--- src/rtl/echo_pkg.sv ---
// rtl/echo_pkg.sv - shared constants for the echo parameter control path
package echo_pkg;

    localparam int DLY_W = 15;
    localparam int ATT_W = 16;

    localparam int unsigned ATT_MAX = 32767;

    localparam logic [7:0] CMD_DLY_INC = 8'h11;
    localparam logic [7:0] CMD_DLY_DEC = 8'h12;
    localparam logic [7:0] CMD_ATT_INC = 8'h19;
    localparam logic [7:0] CMD_ATT_DEC = 8'h1A;
    localparam logic [7:0] CMD_DEFAULT = 8'h1F;

    localparam logic [1:0] ST_IDLE = 2'd0;
    localparam logic [1:0] ST_REQ  = 2'd1;
    localparam logic [1:0] ST_REL  = 2'd2;

endpackage

--- src/rtl/echo_param_ctrl_sync.sv ---
// rtl/echo_param_ctrl_sync.sv - two-flop synchroniser with asynchronous active-low reset
module sync_2ff #(
    parameter int WIDTH = 1
) (
    input  logic             clk,
    input  logic             rst_n,
    input  logic [WIDTH-1:0] d,
    output logic [WIDTH-1:0] q
);

    logic [WIDTH-1:0] meta;

    always_ff @(posedge clk or negedge rst_n) begin
        if (!rst_n) begin
            meta <= '0;
            q    <= '0;
        end else begin
            meta <= d;
            q    <= meta;
        end
    end

endmodule

--- src/rtl/echo_param_ctrl.sv ---
// rtl/echo_param_ctrl.sv - UART command decoder and req/ack publisher of delay/attenuation
module echo_param_ctrl
    import echo_pkg::*;
#(
    parameter int unsigned DELAY_DEF  = 7998,
    parameter int unsigned DELAY_STEP = 1000,
    parameter int unsigned DELAY_MIN  = 998,
    parameter int unsigned DELAY_MAX  = 16382,
    parameter int unsigned ATT_DEF    = 32767,
    parameter int unsigned ATT_STEP   = 20,
    parameter int unsigned TIMEOUT    = 65535
) (
    input  logic             clk,
    input  logic             rst_n,
    input  logic             cmd_valid,
    input  logic [7:0]       cmd_data,
    input  logic             cfg_ack,
    output logic             cfg_req,
    output logic [DLY_W-1:0] cfg_delay,
    output logic [ATT_W-1:0] cfg_atten,
    output logic             busy,
    output logic             timeout_err
);

    localparam int TMO_W = $clog2(TIMEOUT + 1);

    logic             ack_s;
    logic [1:0]       state, state_nxt;
    logic             pending, pending_nxt;
    logic             req_nxt, terr_nxt, load;
    logic [TMO_W-1:0] tmo, tmo_nxt;
    logic [DLY_W-1:0] sh_delay, sh_delay_nxt;
    logic [ATT_W-1:0] sh_atten, sh_atten_nxt;
    logic             cmd_hit;
    logic [16:0]      dly_sum, att_sum;

    sync_2ff #(.WIDTH(1)) u_ack_sync (
        .clk   (clk),
        .rst_n (rst_n),
        .d     (cfg_ack),
        .q     (ack_s)
    );

    // Sums are formed 17 bits wide so the bound test sees any carry before truncation.
    assign dly_sum = {2'b00, sh_delay} + 17'(DELAY_STEP);
    assign att_sum = {1'b0, sh_atten} + 17'(ATT_STEP);

    always_comb begin
        sh_delay_nxt = sh_delay;
        sh_atten_nxt = sh_atten;
        cmd_hit      = 1'b0;
        if (cmd_valid) begin
            case (cmd_data)
                CMD_DLY_INC: begin
                    cmd_hit      = 1'b1;
                    sh_delay_nxt = (dly_sum > 17'(DELAY_MAX)) ? DLY_W'(DELAY_MAX) : dly_sum[DLY_W-1:0];
                end
                CMD_DLY_DEC: begin
                    cmd_hit      = 1'b1;
                    sh_delay_nxt = ({2'b00, sh_delay} < 17'(DELAY_MIN + DELAY_STEP)) ?
                                   DLY_W'(DELAY_MIN) : sh_delay - DLY_W'(DELAY_STEP);
                end
                CMD_ATT_INC: begin
                    cmd_hit      = 1'b1;
                    sh_atten_nxt = (att_sum > 17'(ATT_MAX)) ? ATT_W'(ATT_MAX) : att_sum[ATT_W-1:0];
                end
                CMD_ATT_DEC: begin
                    cmd_hit      = 1'b1;
                    sh_atten_nxt = ({1'b0, sh_atten} < 17'(ATT_STEP)) ?
                                   '0 : sh_atten - ATT_W'(ATT_STEP);
                end
                CMD_DEFAULT: begin
                    cmd_hit      = 1'b1;
                    sh_delay_nxt = DLY_W'(DELAY_DEF);
                    sh_atten_nxt = ATT_W'(ATT_DEF);
                end
                default: ;
            endcase
        end
    end

    always_comb begin
        state_nxt   = state;
        pending_nxt = pending;
        req_nxt     = cfg_req;
        tmo_nxt     = tmo;
        terr_nxt    = timeout_err;
        load        = 1'b0;
        case (state)
            ST_IDLE: begin
                // A stale ack from an aborted handshake holds us here until it clears.
                if (pending && !ack_s) begin
                    load        = 1'b1;
                    req_nxt     = 1'b1;
                    pending_nxt = 1'b0;
                    tmo_nxt     = '0;
                    state_nxt   = ST_REQ;
                end
            end
            ST_REQ: begin
                if (ack_s) begin
                    req_nxt   = 1'b0;
                    tmo_nxt   = '0;
                    state_nxt = ST_REL;
                end else if (tmo == TMO_W'(TIMEOUT)) begin
                    terr_nxt  = 1'b1;
                    req_nxt   = 1'b0;
                    tmo_nxt   = '0;
                    state_nxt = ST_REL;
                end else begin
                    tmo_nxt = tmo + TMO_W'(1);
                end
            end
            ST_REL: begin
                if (!ack_s) begin
                    state_nxt = ST_IDLE;
                end else if (tmo == TMO_W'(TIMEOUT)) begin
                    terr_nxt  = 1'b1;
                    state_nxt = ST_IDLE;
                end else begin
                    tmo_nxt = tmo + TMO_W'(1);
                end
            end
            default: begin
                req_nxt   = 1'b0;
                state_nxt = ST_IDLE;
            end
        endcase
        // A command on the launch edge survives the clear, forcing a follow-up handshake.
        if (cmd_hit) begin
            pending_nxt = 1'b1;
        end
    end

    always_ff @(posedge clk or negedge rst_n) begin
        if (!rst_n) begin
            sh_delay    <= DLY_W'(DELAY_DEF);
            sh_atten    <= ATT_W'(ATT_DEF);
            cfg_delay   <= DLY_W'(DELAY_DEF);
            cfg_atten   <= ATT_W'(ATT_DEF);
            cfg_req     <= 1'b0;
            busy        <= 1'b0;
            timeout_err <= 1'b0;
            pending     <= 1'b1;
            state       <= ST_IDLE;
            tmo         <= '0;
        end else begin
            sh_delay    <= sh_delay_nxt;
            sh_atten    <= sh_atten_nxt;
            cfg_req     <= req_nxt;
            timeout_err <= terr_nxt;
            pending     <= pending_nxt;
            state       <= state_nxt;
            tmo         <= tmo_nxt;
            busy        <= (state_nxt != ST_IDLE) | pending_nxt;
            if (load) begin
                cfg_delay <= sh_delay;
                cfg_atten <= sh_atten;
            end
        end
    end

endmodule

--- config.mk ---
export PLATFORM = asap7
export DESIGN_NAME = echo_param_ctrl
export DESIGN_NICKNAME = d
export VERILOG_FILES = /design/src/rtl/echo_pkg.sv /design/src/rtl/echo_param_ctrl_sync.sv /design/src/rtl/echo_param_ctrl.sv
export SDC_FILE = /design/constraint.sdc
export NUM_CORES = 1
export LEC_CHECK = 0
export ABC_CLOCK_PERIOD_IN_PS = 430
export BUFFER_PORTS_ARGS = -buffer_cell BUFx3_ASAP7_75t_R
export CAP_MARGIN = 20
export CORE_ASPECT_RATIO = 1.2
export CORE_MARGIN = 1
export CORE_UTILIZATION = 38
export CORNER = TC
export DETAILED_ROUTE_END_ITERATION = 16
export PLACE_DENSITY = 0.63
export SLEW_MARGIN = 30
export SYNTH_ARGS = -nofsm -noshare
export SYNTH_HDL_FRONTEND = slang
export SYNTH_SLANG_ARGS = --single-unit
--- constraint.sdc ---
# times in ps, capacitances in fF
create_clock -name clk -period 430 [get_ports clk]
set_clock_uncertainty 20 [all_clocks]
set_input_delay 64.5 -clock clk [delete_from_list [all_inputs] [get_ports clk]]
set_output_delay 64.5 -clock clk [all_outputs]
set_load 0.5 [all_outputs]
--- asap7_excerpts/config.mk ---
# From asap7/config.mk (excerpt)
# The design's config.mk overrides what is set with ?=.
export DONT_USE_CELLS          = *x1p*_ASAP7* *xp*_ASAP7*
export DONT_USE_CELLS          += SDF* ICG*
export MIN_ROUTING_LAYER       ?= M2
export MIN_CLK_ROUTING_LAYER   ?= M4
export MAX_ROUTING_LAYER       ?= M7
--- asap7_excerpts/tech.lef ---
# From asap7/lef/asap7_tech_1x_201209.lef (excerpt)
LAYER M1
  TYPE ROUTING ;
  DIRECTION VERTICAL ;
  PITCH 0.036 ;
  WIDTH 0.018 ;
END M1
LAYER M2
  TYPE ROUTING ;
  DIRECTION HORIZONTAL ;
  WIDTH 0.018 ;
  PITCH 0.045 0.036 ;
END M2
LAYER M3
  TYPE ROUTING ;
  DIRECTION VERTICAL ;
  PITCH 0.036 ;
  WIDTH 0.018 ;
END M3
LAYER M4
  TYPE ROUTING ;
  DIRECTION HORIZONTAL ;
  PITCH 0.048 ;
  WIDTH 0.024 ;
END M4
LAYER M5
  TYPE ROUTING ;
  DIRECTION VERTICAL ;
  PITCH 0.048 ;
  WIDTH 0.024 ;
END M5
LAYER M6
  TYPE ROUTING ;
  DIRECTION HORIZONTAL ;
  PITCH 0.064 ;
  WIDTH 0.032 ;
END M6
LAYER M7
  TYPE ROUTING ;
  DIRECTION VERTICAL ;
  PITCH 0.064 ;
  WIDTH 0.032 ;
  TYPE ROUTING ;
  DIRECTION VERTICAL ;
END M7
# From asap7/lef/asap7sc7p5t_28_R_1x_220121a.lef (excerpt)
SITE asap7sc7p5t
  CLASS CORE ;
  SIZE 0.054 BY 0.270 ;
END asap7sc7p5t
--- asap7_excerpts/setRC.tcl ---
# From asap7/setRC.tcl (excerpt)
# Resistance in kohm and capacitance in fF, per um of wire. Final timing uses extracted values instead.
set_layer_rc -layer M2 -resistance 4.62311E-02 -capacitance 1.84542E-01
set_layer_rc -layer M3 -resistance 3.63251E-02 -capacitance 1.53955E-01
set_layer_rc -layer M4 -resistance 2.03083E-02 -capacitance 1.89434E-01
set_layer_rc -layer M5 -resistance 1.93005E-02 -capacitance 1.71593E-01
set_layer_rc -layer M6 -resistance 1.18619E-02 -capacitance 1.76146E-01
set_layer_rc -layer M7 -resistance 1.25311E-02 -capacitance 1.47030E-01
set_wire_rc -signal -resistance 3.23151E-02 -capacitance 1.73323E-01
set_wire_rc -clock -resistance 5.13971E-02 -capacitance 1.44549E-01
--- asap7_excerpts/cells.lib ---
/* An excerpt, not the whole library; the values are those that the flow read. It holds, for a
   selection of cell families, the type with the most instances after synthesis (run 1). It also
   covers part of the worst setup path after layout (run 1). Some of that path's arcs have their
   delay table, in full. Of an arc's conditions, only those that set its delay on the path are kept.
   Units and nominal conditions, the same in each file, are given once. Other cells, attributes and
   tables are omitted. */
/* asap7/lib/NLDM/asap7sc7p5t_AO_RVT_TT_nldm_211120.lib.gz */
library (asap7sc7p5t_AO_RVT_TT_nldm_211120) {
  delay_model : table_lookup;
  capacitive_load_unit (1,ff);
  leakage_power_unit : "1pW";
  time_unit : "1ps";
  voltage_unit : "1V";
  nom_temperature : 25;
  nom_voltage : 0.7;
  operating_conditions (PVT_0P7V_25C) {
    process : 1;
    temperature : 25;
    voltage : 0.7;
  }
  lu_table_template (delay_template_7x7_x1) {
    variable_1 : input_net_transition;
    variable_2 : total_output_net_capacitance;
  }
  cell (AO21x1_ASAP7_75t_R) {
    area : 0.08748;
    leakage_power () {
      value : 121.333;
    }
    pin (Y) {
      direction : output;
      function : "(A1 * A2) + (B)";
    }
    pin (A1) {
      direction : input;
      capacitance : 0.556025;
    }
    pin (A2) {
      direction : input;
      capacitance : 0.57002;
    }
    pin (B) {
      direction : input;
      capacitance : 0.570737;
    }
  }
  cell (AO221x1_ASAP7_75t_R) {
    area : 0.1458;
    pin (Y) {
      direction : output;
      function : "(A1 * A2) + (B1 * B2) + (C)";
      timing () {
        related_pin : "C";
        timing_sense : positive_unate;
        timing_type : combinational;
        when : "(A1 * !A2 * B1 * !B2)";
        cell_fall (delay_template_7x7_x1) {
          index_1 ("5, 10, 20, 40, 80, 160, 320");
          index_2 ("0.72, 1.44, 2.88, 5.76, 11.52, 23.04, 46.08");
          values ( \
            "29.3357, 32.9187, 38.8571, 49.1869, 68.3254, 105.827, 180.539", \
            "30.5744, 34.1732, 40.1273, 50.4464, 69.597, 107.093, 181.801", \
            "33.0316, 36.6469, 42.5917, 52.9165, 72.0667, 109.566, 184.281", \
            "37.7708, 41.3825, 47.3508, 57.5929, 76.772, 114.264, 188.982", \
            "45.1711, 48.9458, 55.1423, 65.6682, 84.9871, 122.51, 197.221", \
            "55.6067, 59.6719, 66.0975, 76.8383, 96.315, 134.085, 208.878", \
            "70.2011, 74.6807, 81.5841, 92.6948, 112.337, 150.068, 225.149" \
          );
        }
      }
    }
    pin (A1) {
      direction : input;
      capacitance : 0.47191;
    }
    pin (A2) {
      direction : input;
      capacitance : 0.437606;
    }
    pin (B1) {
      direction : input;
      capacitance : 0.517836;
    }
    pin (B2) {
      direction : input;
      capacitance : 0.484954;
    }
    pin (C) {
      direction : input;
      capacitance : 0.481658;
    }
  }
}
/* asap7/lib/NLDM/asap7sc7p5t_INVBUF_RVT_TT_nldm_220122.lib.gz */
library (asap7sc7p5t_INVBUF_RVT_TT_nldm_211120) {
  cell (BUFx2_ASAP7_75t_R) {
    area : 0.0729;
    leakage_power () {
      value : 136.426;
    }
    pin (Y) {
      direction : output;
      function : "A";
    }
    pin (A) {
      direction : input;
      capacitance : 0.534279;
    }
  }
  cell (INVx1_ASAP7_75t_R) {
    area : 0.04374;
    leakage_power () {
      value : 51.1588;
    }
    pin (Y) {
      direction : output;
      function : "!A";
    }
    pin (A) {
      direction : input;
      capacitance : 0.619928;
    }
  }
}
/* asap7/lib/NLDM/asap7sc7p5t_OA_RVT_TT_nldm_211120.lib.gz */
library (asap7sc7p5t_OA_RVT_TT_nldm_211120) {
  cell (OA21x2_ASAP7_75t_R) {
    area : 0.10206;
    leakage_power () {
      value : 177.822;
    }
    pin (Y) {
      direction : output;
      function : "(A1 * B) + (A2 * B)";
    }
    pin (A1) {
      direction : input;
      capacitance : 0.554684;
    }
    pin (A2) {
      direction : input;
      capacitance : 0.584891;
    }
    pin (B) {
      direction : input;
      capacitance : 0.572654;
    }
  }
}
/* asap7/lib/NLDM/asap7sc7p5t_SEQ_RVT_TT_nldm_220123.lib */
library (asap7sc7p5t_SEQ_RVT_TT_nldm_220123) {
  lu_table_template (delay_template_7x7) {
    variable_1 : input_net_transition;
    variable_2 : total_output_net_capacitance;
  }
  cell (DFFASRHQNx1_ASAP7_75t_R) {
    area : 0.37908;
    leakage_power () {
      value : 288.555;
    }
    pin (QN) {
      direction : output;
      function : "IQN";
      timing () {
        related_pin : "CLK";
        timing_sense : non_unate;
        timing_type : rising_edge;
        cell_fall (delay_template_7x7) {
          index_1 ("5, 10, 20, 40, 80, 160, 320");
          index_2 ("0.72, 1.44, 2.88, 5.76, 11.52, 23.04, 46.08");
          values ( \
            "52.3163, 58.133, 67.2161, 80.6453, 102.26, 141.037, 216.121", \
            "54.0278, 59.8579, 68.9454, 82.3745, 103.994, 142.767, 217.848", \
            "57.3852, 63.2169, 72.3062, 85.7377, 107.359, 146.133, 221.215", \
            "63.0432, 68.8819, 77.9739, 91.4094, 113.046, 151.79, 226.828", \
            "71.2421, 77.1001, 86.1947, 99.6339, 121.274, 160.028, 235.072", \
            "82.509, 88.3227, 97.4044, 110.844, 132.466, 171.227, 246.26", \
            "97.6352, 103.419, 112.47, 125.896, 147.549, 186.348, 261.403" \
          );
        }
      }
    }
    pin (CLK) {
      direction : input;
      capacitance : 0.462899;
    }
    pin (D) {
      direction : input;
      capacitance : 0.561679;
    }
    pin (RESETN) {
      direction : input;
      capacitance : 0.73979;
    }
    pin (SETN) {
      direction : input;
      capacitance : 1.07945;
    }
    ff (IQN,IQNN) {
      clear : "!SETN";
      clocked_on : "CLK";
      next_state : "!D";
      preset : "!RESETN";
    }
  }
}
/* asap7/lib/NLDM/asap7sc7p5t_SIMPLE_RVT_TT_nldm_211120.lib.gz */
library (asap7sc7p5t_SIMPLE_RVT_TT_nldm_211120) {
  lu_table_template (delay_template_7x7_x1) {
    variable_1 : input_net_transition;
    variable_2 : total_output_net_capacitance;
  }
  cell (OR3x1_ASAP7_75t_R) {
    area : 0.08748;
    pin (Y) {
      direction : output;
      function : "(A) + (B) + (C)";
      timing () {
        related_pin : "A";
        timing_sense : positive_unate;
        timing_type : combinational;
        cell_fall (delay_template_7x7_x1) {
          index_1 ("5, 10, 20, 40, 80, 160, 320");
          index_2 ("0.72, 1.44, 2.88, 5.76, 11.52, 23.04, 46.08");
          values ( \
            "25.7458, 29.3404, 35.2803, 45.5561, 64.7056, 102.143, 176.808", \
            "26.7856, 30.3813, 36.3023, 46.604, 65.7187, 103.179, 177.828", \
            "29.6559, 33.2429, 39.1567, 49.4658, 68.614, 106.062, 180.722", \
            "35.1281, 38.7962, 44.7739, 55.0552, 74.2353, 111.694, 186.353", \
            "43.2963, 47.0516, 53.1983, 63.8639, 83.2008, 120.714, 195.362", \
            "55.0486, 59.0514, 65.3853, 75.8466, 95.5756, 133.269, 208.129", \
            "72.1277, 76.5694, 83.3569, 94.335, 113.851, 151.605, 226.904" \
          );
        }
      }
    }
    pin (A) {
      direction : input;
      capacitance : 0.591509;
    }
    pin (B) {
      direction : input;
      capacitance : 0.553062;
    }
    pin (C) {
      direction : input;
      capacitance : 0.553348;
    }
  }
}
The excerpt's cells in the synthesized netlist (run 1)

Instances and area:

| cell type        | number | area of all instances (um^2) |
|---|---|---|
| DFFASRHQNx1      | 80     | 30.326 |
| INVx1            | 67     | 2.931 |
| OA21x2           | 59     | 6.022 |
| AO21x1           | 54     | 4.724 |
| BUFx2            | 37     | 2.697 |
| OR3x1            | 23     | 2.012 |
| AO221x1          | 2      | 0.292 |
| other types (27) | 246    | 27.338 |
| all cells        | 568    | 76.341 |

Slew, load and delay along the final worst setup path (run 1)

With extracted wires. A load is pins plus wire; the timer also models wire resistance, so a delay can differ from the table's value at that load.

Kind: flip-flop to flip-flop
Clock arrival at the launching flip-flop: 66.1 ps

Arc by arc:

| cell type   | pins      | edges        | input wire delay (ps) | slew at the input (ps) | fanout | load capacitance (fF) | cell delay (ps) |
|---|---|---|---|---|---|---|---|
| DFFASRHQNx1 | CLK to QN | rise to fall | 0.0                   | 27.5                   | 4      | 3.98                  | 79.2 |
| OR3x1       | B to Y    | fall to fall | 0.8                   | 47.4                   | 7      | 5.02                  | 53.9 |
| OR3x1       | A to Y    | fall to fall | 0.5                   | 42.6                   | 5      | 3.69                  | 48.0 |
| OR5x1       | E to Y    | fall to fall | 0.4                   | 33.2                   | 7      | 6.09                  | 75.1 |
| AO21x2      | A1 to Y   | fall to fall | 0.6                   | 54.7                   | 14     | 9.92                  | 54.5 |
| AND4x1      | D to Y    | fall to fall | 1.5                   | 42.9                   | 1      | 0.72                  | 27.9 |
| AO221x1     | C to Y    | fall to fall | 0.1                   | 9.3                    | 1      | 0.84                  | 31.0 |

Arrival time: 439.4 ps
Required time: 474.6 ps
Path slack: 35.1 ps

==> results of run 1 <==
[path summary, 6_finish.rpt]
| kind | from | endpoint | slack [ps] | depth (start not counted) |
|---|---|---|---|---|
| setup / recovery | tmo[1] | tmo[2] | 35 | 6 |
| hold / removal | cfg_ack | u_ack_sync.meta | 9 | 3 |
| setup reg to reg | tmo[1] | tmo[2] | 35 | 6 |
| hold reg to reg | u_ack_sync.meta | u_ack_sync.q | 22 | 1 |
| max in group asynchronous | rst_n | sh_delay[12] | 286 | 2 |
| min in group asynchronous | rst_n | sh_atten[15] | 14 | 2 |
[metrics by stage]
step / setup slack [ps] / utilization [%] / instance area (um^2) / hold slack (ps) / power (uW)
2_1_floorplan: 40.2 / - / 79.8 / 17.8 / 345
3_3_place_gp: 46.2 / 43.0 / 85.4 / 27.7 / 409
3_5_place_dp: 41.1 / 43.0 / 85.4 / 27.3 / 410
4_1_cts: 37.1 / 44.0 / 87.4 / 6.71 / 547
5_1_grt: 22.7 / 44.0 / 87.4 / 3.22 / 563
6_report: 35.1 / 44.0 / 87.4 / 9.06 / 542
[layout make-up]
| cell class | instances | area [um^2] |
|---|---|---|
| inverters | 67 | 2.93 |
| clock buffers | 11 | 1.17 |
| tie cells | 81 | 3.54 |
| flip-flops and latches | 80 | 30.3 |
| fillers | 1051 | 111 |
| multi-input cells | 374 | 39.2 |
| repair buffers | 71 | 6.24 |
| well taps | 114 | 3.32 |
| clock inverters | 5 | 0.685 |
[critical path: cells and delay by family (launching register included)]
family,cells,cell delay [ps]
and+or+nand+nor,4,205
AOI/OAI and AO/OA,2,85
DFF,1,79
[routing by layer]
layer  vias up  global-route usage (%)  part of all wire [%]
M2        3237                    15.8                    37
M5           0                    1.89                   2.0
M3         290                    16.1                    53
M4          39                    2.06                   7.5
M6           0                       0                     0
M7           -                       0                     0
M1        2122                       -                     -
[state kept, by name, summed over array words and instances, names as in the netlist]
| name | count |
|---|---|
| busy | 1 |
| cfg_atten | 15 |
| cfg_delay | 13 |
| cfg_req | 1 |
| pending | 1 |
| sh_atten | 15 |
| sh_delay | 13 |
| state | 2 |
| timeout_err | 1 |
| tmo | 16 |
| u_ack_sync.meta | 1 |
| u_ack_sync.q | 1 |
[cells by family (layout without fill, tap and decap cells)]
logic type                count (synthesis)  in the layout  synth area share, %
buffers and inverters                   112            154                 8.82
DFF                                      80             80                 39.7
other                                     2             81                0.115
and+or+nand+nor                         163            163                 20.1
AOI/OAI and AO/OA                       196            196                 28.0
xor gates and xnor gates                 15             15                 3.15
[cell usage in the layout, fill, tap and decap left out, types with 5 or more instances in the layout]
cell	instances
AND2x2	12
OAI21x1	28
NOR2x1	16
INVx1	67
OA211x2	14
AO21x1	54
AO32x1	6
BUFx3	68
NAND2x1	35
TIEHIx1	80
OR5x1	5
AND4x1	17
OR3x1	23
OA21x2	59
AOI22x1	6
AOI21x1	15
AND3x1	24
BUFx4	9
OR2x2	12
NAND3x1	7
XNOR2x2	8
DFFASRHQNx1	80
OR4x1	9
XOR2x2	7
[where the power goes]
| group | internal, uW | total [uW] | switching [uW] |
|---|---|---|---|
| sequential | 221 | 237 | 15.6 |
| combinational | 94.4 | 166 | 71.9 |
| clock | 54.4 | 139 | 84.4 |
| total | 370 | 542 | 172 |
[repair_timing]
item	4_1_cts	5_1_grt
setup buffers	0	0
hold buffers	2	0
endpoints found under the hold margin	1	0
==> reports/results.ini, run 1 <==
[yosys]
ys.warnings.count=1
async_flop_share_pct=100
syn_area_per_cell_um2=0.134
synthCells=568
synth_area_leader_cell=DFFASRHQNx1
yosysUniqueCellTypes=34
synth.area.top_cells=DFFASRHQNx1, OA21x2, AO21x1
synth.top_cell.area_share_pct=39.7
ys_seq_area_share_pct=39.7
ys_ff_latch=80
netlist_top_cells_count=DFFASRHQNx1, INVx1, OA21x2, AO21x1, BUFx2
ys.flop_type=DFFASRHQNx1
yosysMostFrequentCell=DFFASRHQNx1
netlist_area_um2=76.3

[clock_network]
cts_sinks=80
clk_latency_ps=66
root_buffer=BUFx4
cts-buffers-inserted=9
clkSlewWorstSetupHoldPaths_ps=28
ctsResizeCount=0
cts_tree=built
clockBufferDepth=2
htree_levels=3

[global_route]
grt_start_max_net_pins=81
grt_pass1_wl_um=2540
gr-total-overflow=0
grt_pass1_vias=5288
grt_usage_pct=7.39

[worst_setup_path]
criticalPathCategory=register to register
cp_max_fo=14
worstPathArrival_ps=439
end_kind=register
path_cells=OR3x1 > OR3x1 > OR5x1 > AO21x2 > AND4x1 > AO221x1
critPathMaxStageDelay_ps=79
required_ps=475
critPathSlowestCell=DFFASRHQNx1
crit_path_frequent_cell=OR3x1
critPathLaunchType=register

[job]
maxCapViolations=0

[cells_and_area]
drive_gt1_share_pct=29.3
area_growth_pct=14.5
antennaDiodeCount=0
finalNonFillerCells=803
layout.nets=696

[sta]
worstMarginPinSlew_ps=185
rsz0062_at_grt=no
hold_viol=0
max_clock_freq_mhz=2530
slew_headroom_pct=42.1
period_share_pct=91.8
setup_viol_count_final=0
tns_ps=0
min_period_ps=395
slew_violations=0

[detailed_routing]
wl_m2_um=578
drtAntennaViolNets=0
drc=0
first_iter_violations=110
post_drt_wl_per_cell_um=1.94
wirelength_um=1560
vias=5688
wl_m4_um=117
dr_wl_m3_um=828
first_pass_iters=3
viasPerCell=7.08

[placed_design]
gp_congestion=0.554
place.detailed.hpwl_um=1130
io_buffer_count=44
dp_cells=785

[floorplanning]
fp.dieArea_um2=262
rows=57
fp.dieW_um=14.9
ioPinCount=46
initial_core_util_pct=38.4
fp.coreArea_um2=199
die_y_um=17.5

[run_status]
status=completed

[power]
leakage_uw=0.0711
irDropWorstVdd_uv=1640
powerDensity_mw_per_mm2=6200

[worst_hold_path]
hold_path_class=input pin to register

Note: power is estimated with default switching activity, not from simulation.
==> run 2, diff against run 1 <==
Settings changed: CTS_BUF_LIST set to BUFx16f_ASAP7_75t_R.
==> reports/results.ini, run 2 (synthesis gave the netlist of run 1 again) <==
[run_status]
status=completed

[power]
internal_power_uw=469
swShare_pct=28.6
power_uw=657
irDropWorstVdd_uv=2460
pwr-share-clk_pct=38.3
powerDensity_mw_per_mm2=7370
p_comb_share_pct=25.3
p_seq_share_pct=36.4
switchingPower_uw=188
leakage_uw=0.0743

[floorplanning]
ioPinCount=46
initial_core_util_pct=38.4
fp.coreArea_um2=199
fp.dieArea_um2=262
fp.dieW_um=14.9
rows=57
die_y_um=17.5

[worst_hold_path]
hold_end=u_ack_sync.meta
min_path_cells=2
hp-start=cfg_ack
hold_path_class=input pin to register

[global_route]
grt_pass1_wl_um=2550
grt_start_max_net_pins=81
grt_pass1_vias=5299
gr-total-overflow=0
grt_usage_pct=7.44

[detailed_routing]
first_pass_iters=3
wirelength_um=1560
viasPerCell=7.09
drc=0
wl_m2_um=573
vias=5686
post_drt_wl_per_cell_um=1.95
drtAntennaViolNets=0
dr_wl_m3_um=836
first_iter_violations=103
wl_m4_um=113

[placed_design]
io_buffer_count=44
place.detailed.hpwl_um=1130
gp_congestion=0.554
dp_slack_ps=41.1
dp_cells=785

[clock_network]
root_buffer=BUFx16f
ctsResizeCount=0
clockBufferDepth=2
clk_latency_ps=49
cts_sinks=80
clkSlewWorstSetupHoldPaths_ps=12
cts_tree=built
htree_levels=3
cts-buffers-inserted=9

[cells_and_area]
largest_register_ffs=16
antennaDiodeCount=0
top_register=tmo
layout_common_cells=DFFASRHQNx1, TIEHIx1, INVx1, BUFx3, OA21x2
drive_gt1_share_pct=29.1
area_growth_pct=16.8
largestRegisters=tmo x16, cfg_atten x15, sh_atten x15
finalNonFillerCells=802
layout.nets=695

[sta]
min_period_ps=392
max_clock_freq_mhz=2550
slew_headroom_pct=42.1
setup_ws_ps=37.6
setup_viol_count_final=0
hold_viol=0
worstMarginPinSlew_ps=185
slew_violations=0
holdWs_ps=15.1
tns_ps=0
rsz0062_at_grt=no
period_share_pct=91.3

[worst_setup_path]
critPathLaunchType=register
end_kind=register
worstPathArrival_ps=415
required_ps=453
cp_max_fo=14
criticalPathCategory=register to register
reg2reg_to=tmo[2]
r2r-start=tmo[1]
reg2regPathDepth=6
r2r_slack_ps=38

[job]
maxCapViolations=0

## run 2: worst max-delay path, stage by stage, from the launching register on
cell	delay, ps
DFFASRHQNx1	74
OR3x1	54
OR3x1	48
OR5x1	75
AO21x2	55
AND4x1	28
AO221x1	31
## run 2: how the worst max path moves through the flow
stage               cells past startpoint  slack [ps]   start       to
finish                                  6          38  tmo[1]   tmo[2]
global route                            6          25  tmo[1]   tmo[2]
CTS                                     7          40  tmo[1]  tmo[12]
detailed placement                      7          41  tmo[1]  tmo[12]
global placement                        6          46  tmo[4]   tmo[2]
floorplan                               8          40  tmo[0]  tmo[14]
## run 2: metrics by stage
step                util (%)  cell area (um^2)
finish                  44.9              89.2
global route            44.9              89.2
CTS                     44.9              89.2
detailed placement      43.0              85.4
global placement        43.0              85.4
floorplan                  -              79.8
## run 2: per-layer routing
metal  vias to the layer above  part of all wire [%]  GRT usage, %
M1                        2120                     -             -
M2                        3233                    37          15.7
M3                         296                    54          16.2
M4                          37                   7.2          1.79
M5                           0                   2.4          2.41
M6                           0                     0             0
M7                           -                     0             0
## run 2: layout make-up
cell class / instances / area, um^2
fill: 1052 / 109
multi-input combinational: 374 / 39.2
sequential: 80 / 30.3
timing repair buffer: 70 / 6.17
tie: 81 / 3.54
tap: 114 / 3.32
inverter: 67 / 2.93
clock buffer: 9 / 2.89
clock inverter: 7 / 0.787
## run 2: repair_timing
action	in CTS	in global routing
hold buffers	1	0
hold endpoints to repair	1	0
setup buffers	0	0
## run 2: power groups by stage
stage | registers [uW] | clock network [uW] | logic [uW]
after floorplan | 240 | 0 | 105
after global placement | 243 | 0 | 166
after detailed placement | 243 | 0 | 167
after CTS | 240 | 256 | 169
after global routing | 241 | 263 | 176
final | 239 | 251 | 166
==> run 3, diff against run 2 <==
Settings changed: SYNTH_HIERARCHICAL set to 1, SYNTH_MINIMUM_KEEP_SIZE set to 0.
==> reports/results.ini, run 3 <==
[run_status]
status=completed

[power]
power_uw=864
p_seq_share_pct=33.6
irDropWorstVdd_uv=2890
pwr-share-clk_pct=28.4
p_comb_share_pct=38.0
leakage_uw=0.0760
swShare_pct=33.3
switchingPower_uw=288
internal_power_uw=576
powerDensity_mw_per_mm2=9880

[placed_design]
gp_congestion=0.552
place_area_um2=84.0
place.detailed.hpwl_um=1030
dp_cells=763
io_buffer_count=44

[sta]
period_share_pct=94.0
min_period_ps=404
slew_headroom_pct=43.9
max_clock_freq_mhz=2480
holdWs_ps=13.4
hold_viol=0
worstMarginPinSlew_ps=179
slew_violations=0
setup_viol_count_final=0
tns_ps=0
rsz0062_at_grt=no

[detailed_routing]
first_pass_iters=3
first_iter_violations=137
wirelength_um=1460
vias=5339
drtAntennaViolNets=0
drc=0
post_drt_wl_per_cell_um=1.87
viasPerCell=6.85

[cells_and_area]
top_register=tmo
layout.nets=675
largestRegisters=tmo x16, cfg_atten x15, sh_atten x15
area_growth_pct=16.5
layout_common_cells=DFFASRHQNx1, TIEHIx1, BUFx3
finalNonFillerCells=779
largest_register_ffs=16
num-fill-cells=957
final_area_um2=87.4
drive_gt1_share_pct=31.3
antennaDiodeCount=0

[clock_network]
clk_latency_ps=49
cts_sinks=80
clkSlewWorstSetupHoldPaths_ps=12
ctsResizeCount=0
cts-buffers-inserted=9
post-cts-setup-buffers=0
htree_levels=3
cts_tree=built
clockBufferDepth=2
root_buffer=BUFx16f

[global_route]
gr-total-overflow=0
grt_usage_pct=7.00
grt_pass1_wl_um=2400
grt_start_max_net_pins=59
grt_pass1_vias=4997

[floorplanning]
fp.dieArea_um2=258
die_y_um=17.4
initial_core_util_pct=38.8
rows=56
ioPinCount=46
fp.dieW_um=14.8
fp.coreArea_um2=194

[worst_setup_path]
critPathLaunchType=register
end_kind=register
required_ps=450
worstPathArrival_ps=424
criticalPathCategory=register to register
cp_max_fo=12

[yosys]
yosysMostFrequentCell=DFFASRHQNx1
synth.top_cell.area_share_pct=40.4
syn_area_per_cell_um2=0.137
ys_seq_area_share_pct=40.4
netlist_top_cells_count=DFFASRHQNx1, INVx1, OA21x2, NAND2x1, AO21x1
ys.warnings.count=33
netlist_area_um2=75.1
async_flop_share_pct=100
ys_ff_latch=80
ys.flop_type=DFFASRHQNx1
synthCells=549
synth.area.top_cells=DFFASRHQNx1, OA21x2, NAND2x1
yosysUniqueCellTypes=37
synth_area_leader_cell=DFFASRHQNx1

[worst_hold_path]
hold_path_class=input pin to register

[job]
maxCapViolations=0

## run 3: routing by layer
layer / global-route usage [%] / routed length (um) / vias up
M4: 1.31 / 83 / 43
M7: 0 / 0 / -
M3: 15.3 / 793 / 238
M5: 2.41 / 43 / 0
M6: 0 / 0 / 0
M2: 14.9 / 537 / 3034
M1: - / - / 2024
## run 3: final timing paths
check                           startpoint  cells after the start              end  slack, ps
min                                cfg_ack                      2  u_ack_sync/meta         13
max reg2reg                         tmo[0]                      6          tmo[10]         26
min in group asynchronous            rst_n                      1     u_ack_sync/q         20
max                                 tmo[0]                      6          tmo[10]         26
max in group asynchronous            rst_n                      2     sh_atten[14]        241
min reg2reg                u_ack_sync/meta                      1     u_ack_sync/q         31
## run 3: layout make-up
class                           instances  area (um^2)  area share [%]
Clock inverter                          6        0.452           0.517
Inverter                               61         2.73            3.12
Multi-Input combinational cell        362         38.2            43.7
Tie cell                               81         3.54            4.05
Sequential cell                        80         30.3            34.7
Tap cell                              112         3.27            3.74
Clock buffer                            9         2.89            3.30
Timing Repair Buffer                   68         6.05            6.92
## run 3: per-stage QoR
step | setup WS [ps] | utilization (%)
after CTS | 26.7 | 45.2
after detailed placement | 31.3 | 43.4
final | 26.0 | 45.2
after global placement | 37.3 | 43.4
after floorplan | 65.5 | -
after global routing | 14.4 | 45.2
## run 3: cell families (layout without fill, tap and decap cells)
group,count (synthesis),after routing,share of synthesized area (%)
xor gates and xnor gates,21,21,4.49
DFF,80,80,40.4
AOI/OAI and AO/OA,175,175,25.9
and+or+nand+nor,166,166,20.4
buffers and inverters,104,144,8.56
other,3,81,0.175
## run 3: worst max-delay path, stage by stage (launching register included)
cell         delay, ps
DFFASRHQNx1         73
OR3x1               53
OR4x1               74
AO221x1             71
NAND2x2             56
OA21x2              37
NOR2x1              10
## run 3: what timing repair did
item | CTS | global route
setup endpoints to repair | 0 | 0
hold buffers | 1 | 0
hold endpoints to repair | 1 | 0
## run 3: power by group through the flow
stage	clock (uW)	combinational, uW	sequential, uW
5_1_grt	255	346	293
2_1_floorplan	0	249	288
6_report	246	328	290
3_3_place_gp	0	326	293
4_1_cts	248	330	290
3_5_place_dp	0	328	294
